## config.mk

```make
export PLATFORM = asap7
export DESIGN_NAME = mem_arbiter
export DESIGN_NICKNAME = d
export VERILOG_FILES = /design/src/rtl/mem_arbiter_pkg.sv /design/src/rtl/mem_arbiter_rr_arb2.sv /design/src/rtl/mem_arbiter.sv
export SDC_FILE = /design/constraint.sdc
export NUM_CORES = 1
export LEC_CHECK = 0
export ABC_AREA = 1
export BUFFER_PORTS_ARGS = -buffer_cell BUFx3_ASAP7_75t_R
export CELL_PAD_IN_SITES_DETAIL_PLACEMENT = 1
export CELL_PAD_IN_SITES_GLOBAL_PLACEMENT = 1
export CORE_ASPECT_RATIO = 2
export CORE_MARGIN = 3
export CORE_UTILIZATION = 43
export CORNER = BC
export CTS_CLUSTER_SIZE = 12
export DETAILED_ROUTE_END_ITERATION = 6
export HOLD_SLACK_MARGIN = 10.0
export PLACE_DENSITY = 0.95
export SLEW_MARGIN = 30
export SYNTH_ARGS = -nofsm -noshare
export SYNTH_HDL_FRONTEND = slang
export SYNTH_SLANG_ARGS = --single-unit
```

## constraint.sdc

```tcl
# times in ps, capacitances in fF
create_clock -name clk -period 240 [get_ports clk]
set_clock_uncertainty 15 [all_clocks]
set_input_delay 48 -clock clk [delete_from_list [all_inputs] [get_ports clk]]
set_output_delay 48 -clock clk [all_outputs]
set_load 5 [all_outputs]
```

## src/rtl/mem_arbiter_pkg.sv

```systemverilog
// Shared types and constants for the two-port memory arbiter.
package mem_arbiter_pkg;

   localparam int NUM_PORTS          = 2;
   localparam int DATA_W             = 16;
   localparam int ADDR_W             = 16;
   localparam int DEF_TIMEOUT_CYCLES = 16;

   typedef enum logic [1:0] {
      IDLE  = 2'd0,
      ISSUE = 2'd1,
      WAIT  = 2'd2,
      DONE  = 2'd3
   } state_t;

endpackage

```

## src/rtl/mem_arbiter_rr_arb2.sv

```systemverilog
// Two-way round-robin grant: a lone requester wins, a tie goes to the
// port that was not granted last.
module rr_arb2
   import mem_arbiter_pkg::*;
(
   input  logic [NUM_PORTS-1:0] req,
   input  logic                 last,
   output logic [NUM_PORTS-1:0] gnt
);

   // One-hot grant from the request pair and the last-grant pointer.
   always_comb begin
      gnt = '0;
      case (req)
         2'b01:   gnt = 2'b01;
         2'b10:   gnt = 2'b10;
         2'b11:   gnt = last ? 2'b01 : 2'b10;
         default: gnt = '0;
      endcase
   end

endmodule

```

## src/rtl/mem_arbiter.sv

```systemverilog
// Arbitrates two requesters onto one memory port: grant, issue one cycle,
// wait for ready (bounded by TIMEOUT_CYCLES), then a one-cycle ack.
module mem_arbiter
   import mem_arbiter_pkg::*;
#(
   parameter int TIMEOUT_CYCLES = DEF_TIMEOUT_CYCLES
)
(
   input  logic        clk,
   input  logic        rst_n,
   input  logic        p0_req,
   input  logic        p0_we,
   input  logic [15:0] p0_addr,
   input  logic [15:0] p0_wdata,
   output logic        p0_ack,
   output logic [15:0] p0_rdata,
   input  logic        p1_req,
   input  logic        p1_we,
   input  logic [15:0] p1_addr,
   input  logic [15:0] p1_wdata,
   output logic        p1_ack,
   output logic [15:0] p1_rdata,
   output logic        mem_w,
   output logic [15:0] mem_addr,
   output logic [15:0] mem_wdata,
   input  logic [15:0] mem_rdata,
   input  logic        mem_ready,
   output logic        busy,
   output logic        err
);

   localparam int CNT_W = ($clog2(TIMEOUT_CYCLES + 1) > 5) ? $clog2(TIMEOUT_CYCLES + 1) : 5;
   localparam logic [CNT_W-1:0] CNT_LAST = CNT_W'(TIMEOUT_CYCLES - 1);

   state_t              state;
   state_t              next_state;
   logic [1:0]          gnt;
   logic                gnt_q;     // granted port index: 0 = p0, 1 = p1
   logic                last_q;    // port granted most recently
   logic                we_q;
   logic [ADDR_W-1:0]   addr_q;
   logic [DATA_W-1:0]   wdata_q;
   logic [CNT_W-1:0]    wait_cnt;
   logic                timeout;
   logic                err_q;
   logic [DATA_W-1:0]   rdata0_q;
   logic [DATA_W-1:0]   rdata1_q;

   rr_arb2 u_rr_arb2 (
      .req  ({p1_req, p0_req}),
      .last (last_q),
      .gnt  (gnt)
   );

   assign mem_addr  = addr_q;
   assign mem_wdata = wdata_q;
   assign err       = err_q;
   assign p0_rdata  = rdata0_q;
   assign p1_rdata  = rdata1_q;

   // State register.
   always_ff @(posedge clk) begin
      if (!rst_n) state <= IDLE;
      else        state <= next_state;
   end

   // Next-state decode and state-derived outputs (strobe, acks, busy).
   always_comb begin
      next_state = state;
      timeout    = 1'b0;
      mem_w      = 1'b0;
      p0_ack     = 1'b0;
      p1_ack     = 1'b0;
      case (state)
         IDLE: begin
            if (|gnt) next_state = ISSUE;
         end
         ISSUE: begin
            mem_w      = we_q;
            next_state = WAIT;
         end
         WAIT: begin
            if (mem_ready) begin
               next_state = DONE;
            end else if (wait_cnt == CNT_LAST) begin
               next_state = DONE;
               timeout    = 1'b1;
            end
         end
         DONE: begin
            p0_ack     = ~gnt_q;
            p1_ack     = gnt_q;
            next_state = IDLE;
         end
         default: next_state = IDLE;
      endcase
      busy = (state != IDLE);
   end

   // Transfer latches, wait counter, read-data capture and sticky error.
   always_ff @(posedge clk) begin
      if (!rst_n) begin
         gnt_q    <= 1'b0;
         last_q   <= 1'b1;
         we_q     <= 1'b0;
         addr_q   <= '0;
         wdata_q  <= '0;
         wait_cnt <= '0;
         err_q    <= 1'b0;
         rdata0_q <= '0;
         rdata1_q <= '0;
      end else begin
         if (state == IDLE && |gnt) begin
            gnt_q   <= gnt[1];
            last_q  <= gnt[1];
            we_q    <= gnt[1] ? p1_we    : p0_we;
            addr_q  <= gnt[1] ? p1_addr  : p0_addr;
            wdata_q <= gnt[1] ? p1_wdata : p0_wdata;
         end
         wait_cnt <= (state == WAIT && next_state == WAIT) ? wait_cnt + 1'b1 : '0;
         if (state == WAIT && mem_ready && !we_q) begin
            if (gnt_q) rdata1_q <= mem_rdata;
            else       rdata0_q <= mem_rdata;
         end
         if (timeout) err_q <= 1'b1;
      end
   end

endmodule

```

## asap7_excerpts/config.mk

```make
# Some lines of asap7/config.mk
# The design's config.mk overrides what is set with ?=.
export DONT_USE_CELLS          = *x1p*_ASAP7* *xp*_ASAP7*
export DONT_USE_CELLS          += SDF* ICG*
export IO_PLACER_H             ?= M4
export IO_PLACER_V             ?= M5
export MIN_ROUTING_LAYER       ?= M2
export MIN_CLK_ROUTING_LAYER   ?= M4
export MAX_ROUTING_LAYER       ?= M7
```

## asap7_excerpts/tech.lef

```lef
# Some lines of asap7/lef/asap7_tech_1x_201209.lef
LAYER M2
  TYPE ROUTING ;
  DIRECTION HORIZONTAL ;
  WIDTH 0.018 ;
  PITCH 0.045 0.036 ;
END M2
LAYER M3
  TYPE ROUTING ;
  DIRECTION VERTICAL ;
  PITCH 0.036 ;
  WIDTH 0.018 ;
END M3
LAYER M4
  TYPE ROUTING ;
  DIRECTION HORIZONTAL ;
  PITCH 0.048 ;
  WIDTH 0.024 ;
END M4
LAYER M5
  TYPE ROUTING ;
  DIRECTION VERTICAL ;
  PITCH 0.048 ;
  WIDTH 0.024 ;
END M5
LAYER M6
  TYPE ROUTING ;
  DIRECTION HORIZONTAL ;
  PITCH 0.064 ;
  WIDTH 0.032 ;
END M6
LAYER M7
  TYPE ROUTING ;
  DIRECTION VERTICAL ;
  PITCH 0.064 ;
  WIDTH 0.032 ;
  TYPE ROUTING ;
  DIRECTION VERTICAL ;
END M7
# Some lines of asap7/lef/asap7sc7p5t_28_R_1x_220121a.lef
SITE asap7sc7p5t
  CLASS CORE ;
  SIZE 0.054 BY 0.270 ;
END asap7sc7p5t
```

## asap7_excerpts/setRC.tcl

```tcl
# Some lines of asap7/setRC.tcl
# kohm/um and fF/um, for estimates until the routed wires are extracted.
set_layer_rc -layer M2 -resistance 4.62311E-02 -capacitance 1.84542E-01
set_layer_rc -layer M3 -resistance 3.63251E-02 -capacitance 1.53955E-01
set_layer_rc -layer M4 -resistance 2.03083E-02 -capacitance 1.89434E-01
set_layer_rc -layer M5 -resistance 1.93005E-02 -capacitance 1.71593E-01
set_layer_rc -layer M6 -resistance 1.18619E-02 -capacitance 1.76146E-01
set_layer_rc -layer M7 -resistance 1.25311E-02 -capacitance 1.47030E-01
set_wire_rc -signal -resistance 3.23151E-02 -capacitance 1.73323E-01
set_wire_rc -clock -resistance 5.13971E-02 -capacitance 1.44549E-01
```

## asap7_excerpts/cells.lib

```liberty
/* Parts of the Liberty data used for synthesis and timing (excerpt, values as in the source). It
   holds, for a selection of cell families, the type with the most total area after synthesis (run
   1). Some cells of the worst setup path after layout (run 1) are included. Delay tables are given
   for some arcs of that path, cut to the rows and columns near its slews and loads. Units and
   nominal conditions, the same in each file, are given once. Other cells, attributes and tables are
   omitted. */
/* asap7/lib/NLDM/asap7sc7p5t_AO_RVT_FF_nldm_211120.lib.gz */
library (asap7sc7p5t_AO_RVT_FF_nldm_211120) {
  delay_model : table_lookup;
  capacitive_load_unit (1,ff);
  leakage_power_unit : "1pW";
  time_unit : "1ps";
  voltage_unit : "1V";
  nom_temperature : 0;
  nom_voltage : 0.77;
  operating_conditions (PVT_0P77V_0C) {
    process : 1;
    temperature : 0;
    voltage : 0.77;
  }
  cell (AOI21x1_ASAP7_75t_R) {
    area : 0.11664;
    leakage_power () {
      value : 80.7926;
    }
    pin (Y) {
      direction : output;
      function : "(!A1 * !B) + (!A2 * !B)";
    }
    pin (A1) {
      direction : input;
      capacitance : 1.23979;
      rise_capacitance : 1.22328;
      fall_capacitance : 1.23979;
    }
    pin (A2) {
      direction : input;
      capacitance : 1.08977;
      rise_capacitance : 1.08884;
      fall_capacitance : 1.08977;
    }
    pin (B) {
      direction : input;
      capacitance : 1.24162;
      rise_capacitance : 1.24162;
      fall_capacitance : 1.23913;
    }
  }
}
/* asap7/lib/NLDM/asap7sc7p5t_INVBUF_RVT_FF_nldm_220122.lib.gz */
library (asap7sc7p5t_INVBUF_RVT_FF_nldm_211120) {
  lu_table_template (delay_template_7x7_x1) {
    variable_1 : input_net_transition;
    variable_2 : total_output_net_capacitance;
  }
  cell (BUFx3_ASAP7_75t_R) {
    area : 0.08748;
    pin (Y) {
      direction : output;
      function : "A";
      timing () {
        related_pin : "A";
        timing_sense : positive_unate;
        timing_type : combinational;
        cell_fall (delay_template_7x7_x1) {
          index_1 ("5, 10, 20, 40");
          index_2 ("2.88, 5.76");
          values ( \
            "13.7857, 16.5021", \
            "15.4008, 18.1104", \
            "18.4813, 21.196", \
            "23.1935, 26.0286" \
          );
        }
      }
    }
    pin (A) {
      direction : input;
      capacitance : 0.693513;
      rise_capacitance : 0.693366;
      fall_capacitance : 0.693513;
    }
  }
  cell (INVx1_ASAP7_75t_R) {
    area : 0.04374;
    pin (Y) {
      direction : output;
      function : "!A";
      timing () {
        related_pin : "A";
        timing_sense : negative_unate;
        timing_type : combinational;
        cell_fall (delay_template_7x7_x1) {
          index_1 ("20, 40, 80");
          index_2 ("1.44, 2.88");
          values ( \
            "10.1602, 14.3589", \
            "13.0167, 18.6943", \
            "16.525, 24.021" \
          );
        }
      }
    }
    pin (A) {
      direction : input;
      capacitance : 0.683716;
      rise_capacitance : 0.683678;
      fall_capacitance : 0.683716;
    }
  }
}
/* asap7/lib/NLDM/asap7sc7p5t_OA_RVT_FF_nldm_211120.lib.gz */
library (asap7sc7p5t_OA_RVT_FF_nldm_211120) {
  cell (OAI21x1_ASAP7_75t_R) {
    area : 0.11664;
    leakage_power () {
      value : 91.5746;
    }
    pin (Y) {
      direction : output;
      function : "(!A1 * !A2) + (!B)";
    }
    pin (A1) {
      direction : input;
      capacitance : 1.23921;
      rise_capacitance : 1.23921;
      fall_capacitance : 1.22492;
    }
    pin (A2) {
      direction : input;
      capacitance : 1.07892;
      rise_capacitance : 1.07761;
      fall_capacitance : 1.07892;
    }
    pin (B) {
      direction : input;
      capacitance : 1.37889;
      rise_capacitance : 1.37827;
      fall_capacitance : 1.37889;
    }
  }
}
/* asap7/lib/NLDM/asap7sc7p5t_SIMPLE_RVT_FF_nldm_211120.lib.gz */
library (asap7sc7p5t_SIMPLE_RVT_FF_nldm_250407) {
  lu_table_template (delay_template_7x7) {
    variable_1 : input_net_transition;
    variable_2 : total_output_net_capacitance;
  }
  cell (NAND2x1_ASAP7_75t_R) {
    area : 0.08748;
    pin (Y) {
      direction : output;
      function : "(!A) + (!B)";
      timing () {
        related_pin : "A";
        timing_sense : negative_unate;
        timing_type : combinational;
        cell_rise (delay_template_7x7) {
          index_1 ("10, 20");
          index_2 ("1.44, 2.88, 5.76");
          values ( \
            "11.4082, 15.3268, 23.0008", \
            "14.6909, 18.764, 26.4519" \
          );
        }
      }
    }
    pin (A) {
      direction : input;
      capacitance : 1.07898;
      rise_capacitance : 1.07898;
      fall_capacitance : 1.04531;
    }
    pin (B) {
      direction : input;
      capacitance : 1.08055;
      rise_capacitance : 1.07894;
      fall_capacitance : 1.08055;
    }
  }
  cell (NAND3x1_ASAP7_75t_R) {
    area : 0.16038;
    cell_leakage_power : 109.163;
    leakage_power () {
      value : 109.163;
    }
    pin (Y) {
      direction : output;
      function : "(!A) + (!B) + (!C)";
    }
    pin (A) {
      direction : input;
      capacitance : 1.42068;
      rise_capacitance : 1.41627;
      fall_capacitance : 1.42068;
    }
    pin (B) {
      direction : input;
      capacitance : 1.38196;
      rise_capacitance : 1.38196;
      fall_capacitance : 1.33708;
    }
    pin (C) {
      direction : input;
      capacitance : 1.33341;
      rise_capacitance : 1.33341;
      fall_capacitance : 1.28371;
    }
  }
  cell (NOR2x1_ASAP7_75t_R) {
    area : 0.08748;
    pin (Y) {
      direction : output;
      function : "(!A * !B)";
      timing () {
        related_pin : "B";
        timing_sense : negative_unate;
        timing_type : combinational;
        cell_fall (delay_template_7x7) {
          index_1 ("20, 40");
          index_2 ("0.72, 1.44");
          values ( \
            "8.81029, 11.4265", \
            "11.1162, 14.5169" \
          );
        }
      }
    }
    pin (A) {
      direction : input;
      capacitance : 1.08944;
      rise_capacitance : 1.05275;
      fall_capacitance : 1.08944;
    }
    pin (B) {
      direction : input;
      capacitance : 1.10419;
      rise_capacitance : 1.10419;
      fall_capacitance : 1.10223;
    }
  }
}
/* asap7/lib/NLDM/asap7sc7p5t_SEQ_RVT_FF_nldm_220123.lib */
library (asap7sc7p5t_SEQ_RVT_FF_nldm_220123) {
  lu_table_template (delay_template_7x7) {
    variable_1 : input_net_transition;
    variable_2 : total_output_net_capacitance;
  }
  cell (DFFHQNx1_ASAP7_75t_R) {
    area : 0.2916;
    leakage_power () {
      value : 150.698;
    }
    pin (QN) {
      direction : output;
      function : "IQN";
    }
    pin (CLK) {
      direction : input;
      capacitance : 0.52201;
      rise_capacitance : 0.517449;
      fall_capacitance : 0.52201;
    }
    pin (D) {
      direction : input;
      capacitance : 0.62135;
      rise_capacitance : 0.62135;
      fall_capacitance : 0.619256;
    }
    ff (IQN,IQNN) {
      clocked_on : "CLK";
      next_state : "!D";
    }
  }
  cell (DFFHQNx2_ASAP7_75t_R) {
    area : 0.30618;
    pin (QN) {
      direction : output;
      function : "IQN";
      timing () {
        related_pin : "CLK";
        timing_sense : non_unate;
        timing_type : rising_edge;
        cell_rise (delay_template_7x7) {
          index_1 ("10, 20");
          index_2 ("2.88, 5.76, 11.52");
          values ( \
            "44.7913, 50.9558, 60.8703", \
            "47.3786, 53.5183, 63.422" \
          );
        }
      }
    }
    pin (CLK) {
      direction : input;
      capacitance : 0.521959;
      rise_capacitance : 0.517415;
      fall_capacitance : 0.521959;
    }
    pin (D) {
      direction : input;
      capacitance : 0.621553;
      rise_capacitance : 0.621553;
      fall_capacitance : 0.619432;
    }
    ff (IQN,IQNN) {
      clocked_on : "CLK";
      next_state : "!D";
    }
  }
}
```

[The excerpt's cells in the synthesized netlist (run 1)]
Instances and area
  DFFHQNx1: count 75, area of all instances 21.870 um^2
  OAI21x1: count 69, area of all instances 8.048 um^2
  AOI21x1: count 67, area of all instances 7.815 um^2
  NAND3x1: count 33, area of all instances 5.293 um^2
  INVx1: count 104, area of all instances 4.549 um^2
  NAND2x1: count 43, area of all instances 3.762 um^2
  BUFx3: count 12, area of all instances 1.050 um^2
  NOR2x1: count 11, area of all instances 0.962 um^2
  other types (15): count 72, area of all instances 7.450 um^2
  total: count 486, area of all instances 60.799 um^2

[Worst setup path after layout (run 1), arc by arc]
Extracted parasitics: loads include the wires, and delays are computed at the effective capacitance, not at the whole load.
Start of the path
  kind: reg-to-output
  clock arrival at the launching flip-flop: 46.8 ps
Arcs
  DFFHQNx2: timing arc CLK -> QN, edge in and out rise -> rise, wire delay to the input 0.0 ps, input transition 19.1 ps, load 5.91 fF, arc delay 53.2 ps, arrival at the output 100.0 ps
  INVx1: timing arc A -> Y, edge in and out rise -> fall, wire delay to the input 0.9 ps, input transition 30.4 ps, load 2.37 fF, arc delay 14.7 ps, arrival at the output 115.7 ps
  NAND2x1: timing arc A -> Y, edge in and out fall -> rise, wire delay to the input 0.2 ps, input transition 19.0 ps, load 3.48 fF, arc delay 19.9 ps, arrival at the output 135.7 ps
  NOR2x1: timing arc B -> Y, edge in and out rise -> fall, wire delay to the input 0.3 ps, input transition 27.4 ps, load 1.20 fF, arc delay 11.5 ps, arrival at the output 147.6 ps
  BUFx3: timing arc A -> Y, edge in and out fall -> fall, wire delay to the input 0.2 ps, input transition 12.9 ps, load 5.75 fF, arc delay 18.2 ps, arrival at the output 166.0 ps
End of the path
  data arrival time: 167.6 ps
  data required time: 177.0 ps
  slack: 9.4 ps

==> impl_results.md, run 1 <==
* Outcome: finished, final reports clean
* Final setup fails at 0
* Area growth from synthesis to layout at 40.65%
* Remaining antenna violation count at 0
* Worst-path fanout max at 5
* Hold/Removal Path Class: in -> reg
* Synth top cells by count: INVx1 (104), DFFHQNx1 (75), OAI21x1 (69)
* DP Cell Count at 737
* Routed length per instance at 2.459 µm
* GPL Wtd Cong at about 0.54
* CTS sink cnt at 75
* Synthesis-stage register bit count at between 70 and 80
* Mapped cell area at 60.80 µm²
* Die Wd at 14.41 µm
* Fillers at 1,075
* CP cell instances: INVx1 > NAND2x1 > NOR2x1 > BUFx3
* Total global routing overflow at 0
* Synth Area per Inst at 0.1251 µm²
* DRC at 0
* Cell Rows at just over 60
* Worst-Skew Late Latency at 47 ps
* Cell Int Power at 0.9266 mW
* Slowest cell on the critical path: DFFHQNx2
* CTS tree: built
* Yosys top cell by area: DFFHQNx1
* Unrepaired setup endpoints after global routing: false
* Worst IR drop on VDD at 6.327 mV
* Fin nets at 821
* CTS clock-pin slew for the worst setup and hold paths at 19 ps
* Total track usage at 0.07680
* Register Area at 21.88 µm²
* Post-CTS Setup Bufs at 0
* Core Region at 137.9 µm²
* Crit-path max cell delay at ~53 ps
* Worst Path Buf+Inv at 2
* Final WS setup at approximately 9.4 ps
* Fin. max-slew vios at 0
* Actual slew at the worst max-slew pin at 123.3 ps
* Worst Path Required at 177 ps
* Clock share of power at 0.229
* TNS Setup at 0 ps
* Cells after Synth at 486
* Count leader, synth: INVx1
* Num CTS Buffers at 9
* Final wirelength at approximately 2100 µm
* Psw at 0.5286 mW
* Top Family by Delay on Critical Path: flip-flops
* Starting Density at 0.4410
* DIE AREA at 328.7 µm²
* Arr. time, crit path at roughly 170 ps
* CP Class: reg -> out
* ANT cells at 0
* Fin. Hold Viols at 0
* Period minus WS final at between 200 and 250 ps
* Dpl hpwl at around 1400 µm
* Lkg Pwr at approximately 52 nW
* Combined area of the multi-input logic cells at 30.95 µm²
* PortBufs at around 160
* Main synth FF type: DFFHQNx1
* Comb pwr share at 0.390
* Sequential Power Share at 0.381
* Hold WS at 13.97 ps
* Switch share at 0.3632
* Max cap viols at 0
* Mapped Nets at 573
* Clock tree buffer depth at 2
* Slew headroom at 0.6148
* CP Launch Type: flip-flop
* Pwr dens at ~17,000 nW/µm²
* Initial DRC count at 47
* CTS Root Cell: BUFx4
* Finished Layout Cells at between 800 and 900
* Fmax at 4337 MHz
* Die Y at between 20 and 25 µm
* Synth warn at 1
* Top Ports at 156
* Sequential fraction of the synthesis area at 0.3597
* Vias in the first global route at 5,344
* Setup WS pre-CTS at 44.79 ps
* Most area-consuming cells after synthesis: DFFHQNx1 (36%), OAI21x1 (13%), AOI21x1 (13%)
* Vias post-DR at 5,142
* Final period util at 0.9607
* Top-area cell type share of the netlist area at 0.3597
* # H-tree levels at 3
* Pin count of the biggest net entering global routing at 69
* Share of cells above drive strength 1 at 0.4520
* Vias per inst at 5.972
* Unique masters post-synth at 23
* Critical Path Sink Type: output pin
* First-pass GRT wire length at 3178 µm
* Async SR Flop Fraction at 0
* DRT Pass-1 Iters at 4
sequential cells by signal (all words and copies together) (netlist names), 2 cells and up:
name,flops
wait_cnt,5
mem_addr,16
state,2
mem_wdata,16
p1_rdata,16
p0_rdata,16
per-stage QoR:
step	power [mW]	area (µm²)	utilization
after floorplan	0.9433	60.80	-
after global placement	1.058	75.86	0.5503
after detailed placement	1.069	75.86	0.5503
after CTS	1.450	85.50	0.6202
after global routing	1.497	85.51	0.6203
final	1.455	85.51	0.6203
metal layers:
metal / up-vias / routed length, µm / global-route usage
M4: 66 / 287 / 0.05246
M6: 0 / 0 / 0
M7: - / 0 / 0
M2: 2749 / 654 / 0.1314
M1: 2023 / - / -
M5: 0 / 117 / 0.02893
M3: 304 / 1057 / 0.1615
cell families after synthesis:
family | synth area share
AOI/OAI and AO/OA | 0.3163
xor gates and xnor gates | 0.007914
buffers and inverters | 0.1312
DFF | 0.3597
and+or+nand+nor | 0.1849
cell type report:
type,instances,share of cell area
multi-input combinational,270,0.3620
inverter,106,0.05456
clock inverter,4,0.004433
tap,122,0.04160
clock buffer,12,0.01620
timing repair buffer,272,0.2653
sequential,75,0.2559
placed cells by master, fill, tap and decap left out, types with 2 or more instances in the layout:
cell type and n:
INVx2 2, BUFx2 108, NOR2x2 2, AND3x1 2, DFFHQNx1 74, INVx1 104
NOR2x1 11, BUFx4f 2, AND2x2 2, AOI21x1 67, INVx3 2, BUFx4 9
NAND3x1 33, NAND2x1 43, BUFx3 156, OR2x2 2, XNOR2x2 2, OA21x2 33
INVx6 2, OAI21x1 69, BUFx6f 8
power by group through the flow:
stage | Sequential (mW) | Clock (mW) | Combinational (mW)
5_1_grt | 0.556 | 0.351 | 0.590
3_5_place_dp | 0.571 | 0 | 0.497
4_1_cts | 0.553 | 0.337 | 0.560
2_1_floorplan | 0.569 | 0 | 0.375
6_report | 0.554 | 0.334 | 0.567
3_3_place_gp | 0.570 | 0 | 0.488
tightest hold or removal path, delay by kind of cell:
family / cells / cell delay, ps
AOI/OAI and AO/OA: 2 / 18
buffers and inverters: 1 / 10
and+or+nand+nor: 1 / 12
what timing repair did:
item | in CTS | in global routing
hold buffers | 108 | 0
endpoints found under the setup margin | 0 | 2
endpoints found under the hold margin | 68 | 0
gates resized for setup | 0 | 1
final timing paths:
kind	startpoint	cells after the start	slack [ps]	to
worst max-delay path	state[1]	4	9	p0_ack
worst min-delay path	p0_req	4	14	gnt_q
worst max register to register	state[1]	6	31	mem_wdata[3]
worst min register to register	p0_rdata[12]	3	29	p0_rdata[12]
No activity file was read; power rests on OpenSTA's default activity.
==> run 2: changes to the inputs <==
--- a/config.mk
+++ b/config.mk
@@ -5,18 +5,19 @@
 export SDC_FILE = /design/constraint.sdc
 export NUM_CORES = 1
 export LEC_CHECK = 0
-export ABC_AREA = 1
+export ABC_AREA = 0
 export BUFFER_PORTS_ARGS = -buffer_cell BUFx3_ASAP7_75t_R
 export CELL_PAD_IN_SITES_DETAIL_PLACEMENT = 1
 export CELL_PAD_IN_SITES_GLOBAL_PLACEMENT = 1
 export CORE_ASPECT_RATIO = 2
 export CORE_MARGIN = 3
-export CORE_UTILIZATION = 43
+export CORE_UTILIZATION = 40
 export CORNER = BC
 export CTS_CLUSTER_SIZE = 12
 export DETAILED_ROUTE_END_ITERATION = 6
 export HOLD_SLACK_MARGIN = 10.0
 export PLACE_DENSITY = 0.95
+export REMOVE_ABC_BUFFERS = 1
 export SLEW_MARGIN = 30
 export SYNTH_ARGS = -nofsm -noshare
 export SYNTH_HDL_FRONTEND = slang
==> run 2 against run 1 <==
  * Combinational power up 1%
  * Non-clock buffer count shrank 40
  * Sequential cell count unchanged
  * Core utilization down 3.1 points
  * Worst hold slack worse by 2.2 ps
  * First-iteration DRC count grew 45%
  * Synthesized cell count is 16% lower
  * Fmax down 1.2%
  * Via count fell by 16%
  * Setup slack lost 2.9 ps
  * Register-to-register slack got worse by 24 ps
  * Synthesized area decreased by 17%
  * Critical endpoint is now mem_wdata[14]
  * Highest routed layer unchanged
==> impl_results.md, run 2 <==
* Starting Density at 0.4098 (-0.03126)
* Main synth FF type: DFFHQNx1
* CTS clock-pin slew for the worst setup and hold paths at 19 ps (about the same)
* Cells after Synth at 406 (-16%)
* DRT Pass-1 Iters at 4 (unchanged)
* CTS Root Cell: BUFx4
* Share of cells above drive strength 1 at 0.6260 (+0.1740)
* Count leader, synth: DFFHQNx1
* R2R depth at 5 (-1)
* Yosys top cell by area: DFFHQNx1
* CP Class: reg -> reg
* CTS sink cnt at 75 (unchanged)
* Area growth from synthesis to layout at 43.86%
* Most common cell after layout, fill and taps aside: BUFx3
* Wire length on M3 at 805 µm (-24%)
* DP Cell Count at 655 (-11%)
* Finished Layout Cells at 739 (-14%)
* Slowest cell on the critical path: DFFHQNx1
* Sequential fraction of the synthesis area at 0.4323 (+0.07256)
* Pin count of the biggest net entering global routing at 37 (-46%)
* Vias per inst at 5.863 (-1.8%)
* Mapped cell area at 50.59 µm² (-17%)
* Num CTS Buffers at 9 (unchanged)
* CP cell instances: AND2x4 > OAI21x1 > AO21x1 > OA21x2 > BUFx2
* DIE AREA at 305.6 µm² (-7.0%)
* Top-area cell type share of the netlist area at 0.4323 (+0.07256)
* CP Launch Type: flip-flop
* Cell Rows at 58 (-4.9%)
* Initial DRC count at 68 (+45%)
* M4 WL at 258 µm (-10%)
* Most frequent cells in the layout: BUFx3 (157), DFFHQNx1 (75), INVx1 (73)
* Vias in the first global route at 4,312 (-19%)
* Unique masters post-synth at 24 (+4.3%)
* Fin. max-slew vios at 0 (unchanged)
* Synth Area per Inst at 0.1246 µm² (-0.39%)
* Lkg Pwr at 47.14 nW (-8.7%)
* Hold path depth at 3 (-1)
* ANT cells at 0 (unchanged)
* First-pass GRT wire length at 2379 µm (-25%)
* Remaining antenna violation count at 0 (unchanged)
* Most area-consuming cells after synthesis: DFFHQNx1 (43%), OA21x2 (14%), OA211x2 (7.6%)
* Dpl hpwl at 1307 µm (-9.8%)
* Routed length per instance at 2.353 µm (-4.3%)
* Synthesis-stage register bit count at 75 (unchanged)
* Actual slew at the worst max-slew pin at 186.9 ps (+63.63 ps)
* Post-CTS Setup Bufs at 0 (unchanged)
* Vias post-DR at 4,333 (-16%)
* Die Wd at 13.95 µm (-3.2%)
* Pwr dens at 21,280 nW/µm² (+25%)
* Dpl cell area at 65.44 µm² (-14%)
* M2 wire length at 511 µm (-22%)
* Synth top cells by count: DFFHQNx1 (75), INVx1 (73), OA21x2 (69)
* Final wirelength at 1739 µm (-18%)
* Worst-Skew Late Latency at 47 ps (about the same)
* # H-tree levels at 3 (unchanged)
* Die Y at 21.90 µm (-4.0%)
* Period minus WS final at 233.5 ps (+2.889 ps)
* Worst Path Required at 270 ps (+93 ps)
* Slew headroom at 0.4160 (-0.1988)
* Crit-path max cell delay at 58 ps (+5 ps)
* Finished Cell Area at 72.78 µm² (-15%)
* DRC at 0 (unchanged)
* Outcome: finished, final reports clean
* Post-CTS sizing at 0 (unchanged)
* Max cap viols at 0 (unchanged)
* Worst IR drop on VDD at 4.509 mV (-29%)
* Total track usage at 0.06276 (-0.01404)
* Hold/Removal Path Class: in -> reg
* Fin. Hold Viols at 0 (unchanged)
* Post-CTS Hold Fix Bufs at 21 (-81%)
* Clock tree buffer depth at 2 (unchanged)
* Async SR Flop Fraction at 0 (unchanged)
* Core Region at 123.5 µm² (-10%)
* Fin nets at 706 (-14%)
* CTS tree: built
* Fmax at 4284 MHz (-1.2%)
* Worst-path fanout max at 34 (+29)
* Final setup fails at 0 (unchanged)
* Total global routing overflow at 0 (unchanged)
* PortBufs at 155 (unchanged)
* Arr. time, crit path at 263 ps (+96 ps)
* Top Ports at 156 (unchanged)
* Synth warn at 1 (unchanged)
* GPL Wtd Cong at 0.5319 (-1.6%)
* Final period util at 0.9727 (+0.01204)
* Critical Path Sink Type: flip-flop
[run 2: per-stage QoR]
| stage | total power [mW] | hold WS, ps | TNS, ps | utilization | worst slack, ps |
|---|---|---|---|---|---|
| 2_1_floorplan | 0.9587 | 25.98 | 0 | - | 6.500 |
| 4_1_cts | 1.527 | 10.06 | 0 | 0.5612 | 17.69 |
| 3_5_place_dp | 1.143 | 28.03 | 0 | 0.5300 | 15.60 |
| 3_3_place_gp | 1.133 | 27.09 | 0 | 0.5300 | 18.49 |
| 5_1_grt | 1.592 | 10.01 | -0.7939 | 0.5895 | -0.7939 |
| 6_report | 1.549 | 11.76 | 0 | 0.5895 | 6.547 |
[run 2: per-layer routing]
layer,vias to the layer above,share of wire,track usage
M1,1737,-,-
M2,2224,0.29,0.09647
M3,274,0.46,0.1183
M4,98,0.15,0.04825
M5,0,0.094,0.04900
M6,0,0,0
M7,-,0,0
[run 2: worst max-delay path: cells and delay by family, from the launching register on]
| family | cells | cell delay (ps) |
|---|---|---|
| AND/OR/NAND/NOR | 1 | 23 |
| flip-flops | 1 | 58 |
| buffers and inverters | 1 | 13 |
| AO/OA/AOI/OAI | 3 | 108 |
[run 2: path summary, 6_finish.rpt]
path | from | to | slack, ps
setup / recovery | state[0] | mem_wdata[14] | 7
hold / removal | p1_addr[11] | mem_addr[11] | 12
setup reg to reg | state[0] | mem_wdata[14] | 7
hold reg to reg | wait_cnt[4] | wait_cnt[4] | 29
[run 2: area by class of cell]
cell class	count	area (µm²)
clock buffers	12	1.823
clock inverters	3	0.4957
fillers	952	50.68
inverters	74	3.266
multi-input cells	227	22.31
flip-flops and latches	75	21.87
well taps	116	3.383
repair buffers	232	19.64
[run 2: where the power goes]
| part | total [mW] | switching, mW | internal (mW) |
|---|---|---|---|
| combinational | 0.575 | 0.273 | 0.302 |
| clock | 0.388 | 0.178 | 0.210 |
| sequential | 0.585 | 0.0256 | 0.559 |
| total | 1.55 | 0.477 | 1.07 |
[run 2: kinds of logic (layout without fill, tap and decap cells)]
| family | Yosys count | count (layout) | share of synthesized area |
|---|---|---|---|
| AND/OR/NAND/NOR | 83 | 83 | 0.1464 |
| buffers and inverters | 104 | 321 | 0.1268 |
| flip-flops | 75 | 75 | 0.4323 |
| XOR/XNOR | 2 | 2 | 0.006340 |
| AO/OA/AOI/OAI | 142 | 142 | 0.2882 |
==> run 3: changes to the inputs <==
--- a/config.mk
+++ b/config.mk
@@ -13,6 +13,7 @@
 export CORE_MARGIN = 3
 export CORE_UTILIZATION = 40
 export CORNER = BC
+export CTS_BUF_LIST = BUFx4_ASAP7_75t_R BUFx8_ASAP7_75t_R BUFx16f_ASAP7_75t_R
 export CTS_CLUSTER_SIZE = 12
 export DETAILED_ROUTE_END_ITERATION = 6
 export HOLD_SLACK_MARGIN = 10.0
==> run 3 against run 2 <==
  * Combinational power is essentially flat
  * Register-to-register slack about the same
  * Clock power down 18%
  * Worst hold slack worse by 0.36 ps
  * Sequential power barely moved
  * Non-clock buffer count is 1 lower
  * Design area fell by 0.74%
  * Highest routed layer unchanged
==> impl_results.md, run 3 (synthesis results as in run 2) <==
* Outcome: finished, final reports clean
* Period minus WS final at 232.9 ps (-0.5256 ps)
* Final wirelength at 1745 µm (+0.35%)
* Area growth from synthesis to layout at 42.79%
* Hold/Removal Path Class: in -> reg
* Initial DRC count at 63 (-7.4%)
* Num CTS Buffers at 9 (unchanged)
* Max cap viols at 0 (unchanged)
* Fin. Hold Viols at 0 (unchanged)
* Tot Pwr at 1.479 mW (-4.5%)
* Critical Path Sink Type: flip-flop
* Lkg Pwr at 46.58 nW (-1.2%)
* CP Launch Type: flip-flop
* GPL Wtd Cong at 0.5319 (unchanged)
* Register Area at 21.87 µm² (unchanged)
* Vias in the first global route at 4,290 (-0.51%)
* Combined area of the multi-input logic cells at 22.31 µm² (unchanged)
* Final setup fails at 0 (unchanged)
* M3 Use GR at 0.1188 (+0.0004786)
* Actual slew at the worst max-slew pin at 184.9 ps (-2.015 ps)
* Reg-to-Reg Start: state[0]
* ANT cells at 0 (unchanged)
* Final period util at 0.9705 (-0.002190)
* Total global routing overflow at 0 (unchanged)
* Slew headroom at 0.4223 (+0.006296)
* Die Y at 21.90 µm (unchanged)
* # H-tree levels at 3 (unchanged)
* Final core occ at 0.5851 (-0.004369)
* Hold path depth at 3 (unchanged)
* Grt peak-use layer: M3
* Remaining antenna violation count at 0 (unchanged)
* CTS clock-pin slew for the worst setup and hold paths at 19 ps (about the same)
* Total track usage at 0.06320 (+0.0004403)
* Post-CTS sizing at 0 (unchanged)
* CTS Root Cell: BUFx4
* Hold Startpoint: p1_addr[11]
* Most common cell after layout, fill and taps aside: BUFx3
* Fillers at 963 (+1.2%)
* DRC at 0 (unchanged)
* Top Ports at 156 (unchanged)
* Cell Rows at 58 (unchanged)
* R2R depth at 5 (unchanged)
* Hold WS at 11.40 ps (-0.3606 ps)
* Global Route M4 Usage at 0.04799 (-0.0002580)
* Vias post-DR at 4,342 (+0.21%)
* Starting Density at 0.4098 (unchanged)
* Vias per inst at 5.883 (+0.34%)
* Die Wd at 13.95 µm (unchanged)
* CP Class: reg -> reg
* Fin nets at 705 (-0.14%)
* DP Cell Count at 655 (unchanged)
* Finished Layout Cells at 738 (-0.14%)
* Arr. time, crit path at 263 ps (about the same)
* Dpl hpwl at 1307 µm (unchanged)
* Core Region at 123.5 µm² (unchanged)
* Pwr dens at 20,480 nW/µm² (-3.8%)
* Worst Path Required at 270 ps (about the same)
* Worst Hold End: mem_addr[11]
* M2 Track Usage GR at 0.09782 (+0.001349)
* Flop-to-flop setup slack at 7 ps (about the same)
* Worst-Skew Late Latency at 47 ps (about the same)
* CTS sink cnt at 75 (unchanged)
* Post-CTS Hold Fix Bufs at 18 (-14%)
* Most frequent cells in the layout: BUFx3 (157), DFFHQNx1 (75), INVx1 (73)
* Reg-to-reg endpoint: mem_wdata[14]
* Fin. max-slew vios at 0 (unchanged)
* First-pass GRT wire length at 2396 µm (+0.71%)
* Setup crit start: state[0]
* Post-CTS Setup Bufs at 0 (unchanged)
* Fmax at 4293 MHz (+0.23%)
* CTS tree: built
* Share of cells above drive strength 1 at 0.6254 (about the same)
* PortBufs at 155 (unchanged)
* Worst IR drop on VDD at 4.137 mV (-8.3%)
* Worst-path fanout max at 34 (unchanged)
* DRT Pass-1 Iters at 4 (unchanged)
* Pin count of the biggest net entering global routing at 37 (unchanged)
* Routed length per instance at 2.364 µm (+0.48%)
* Clock tree buffer depth at 2 (unchanged)
* DIE AREA at 305.6 µm² (unchanged)
-- run 3: how the worst max path moves through the flow --
stage / cells after the start / endpoint / slack [ps]
after CTS: 4 / gnt_q / 18
final: 5 / mem_wdata[14] / 7
after detailed placement: 4 / gnt_q / 16
after global placement: 4 / gnt_q / 18
after global routing: 5 / mem_wdata[14] / -0.01
after floorplan: 3 / p0_rdata[0] / 6
-- run 3: where the power goes --
group	internal (mW)	switching, mW	leakage, nW
Combinational	0.302	0.274	33.1
Sequential	0.559	0.0255	12.2
Clock	0.139	0.179	1.30
Total	1.00	0.479	46.6
-- run 3: area by class of cell --
cell class,count,share of cell area
Clock inverter,5,0.008476
Timing Repair Buffer,231,0.2708
Sequential cell,75,0.3027
Inverter,74,0.04521
Clock buffer,10,0.01715
Multi-Input combinational cell,227,0.3088
Tap cell,116,0.04682
-- run 3: per-layer routing --
| layer | share of wire | wire (µm) |
|---|---|---|
| M7 | 0 | 0 |
| M3 | 0.46 | 796 |
| M5 | 0.10 | 180 |
| M4 | 0.15 | 257 |
| M2 | 0.29 | 511 |
| M6 | 0 | 0 |
-- run 3: metrics by stage --
step / setup TNS (ps) / setup WS (ps) / cell area (µm²)
2_1_floorplan: 0 / 6.500 / 47.44
3_3_place_gp: 0 / 18.49 / 65.44
3_5_place_dp: 0 / 15.60 / 65.44
4_1_cts: 0 / 18.27 / 68.60
5_1_grt: -0.01457 / -0.01457 / 72.24
6_report: 0 / 7.073 / 72.24
-- run 3: critical path, cell delays in order (launching register included) --
cell,delay [ps]
DFFHQNx1,58
AND2x4,23
OAI21x1,54
AO21x1,34
OA21x2,17
BUFx2,13
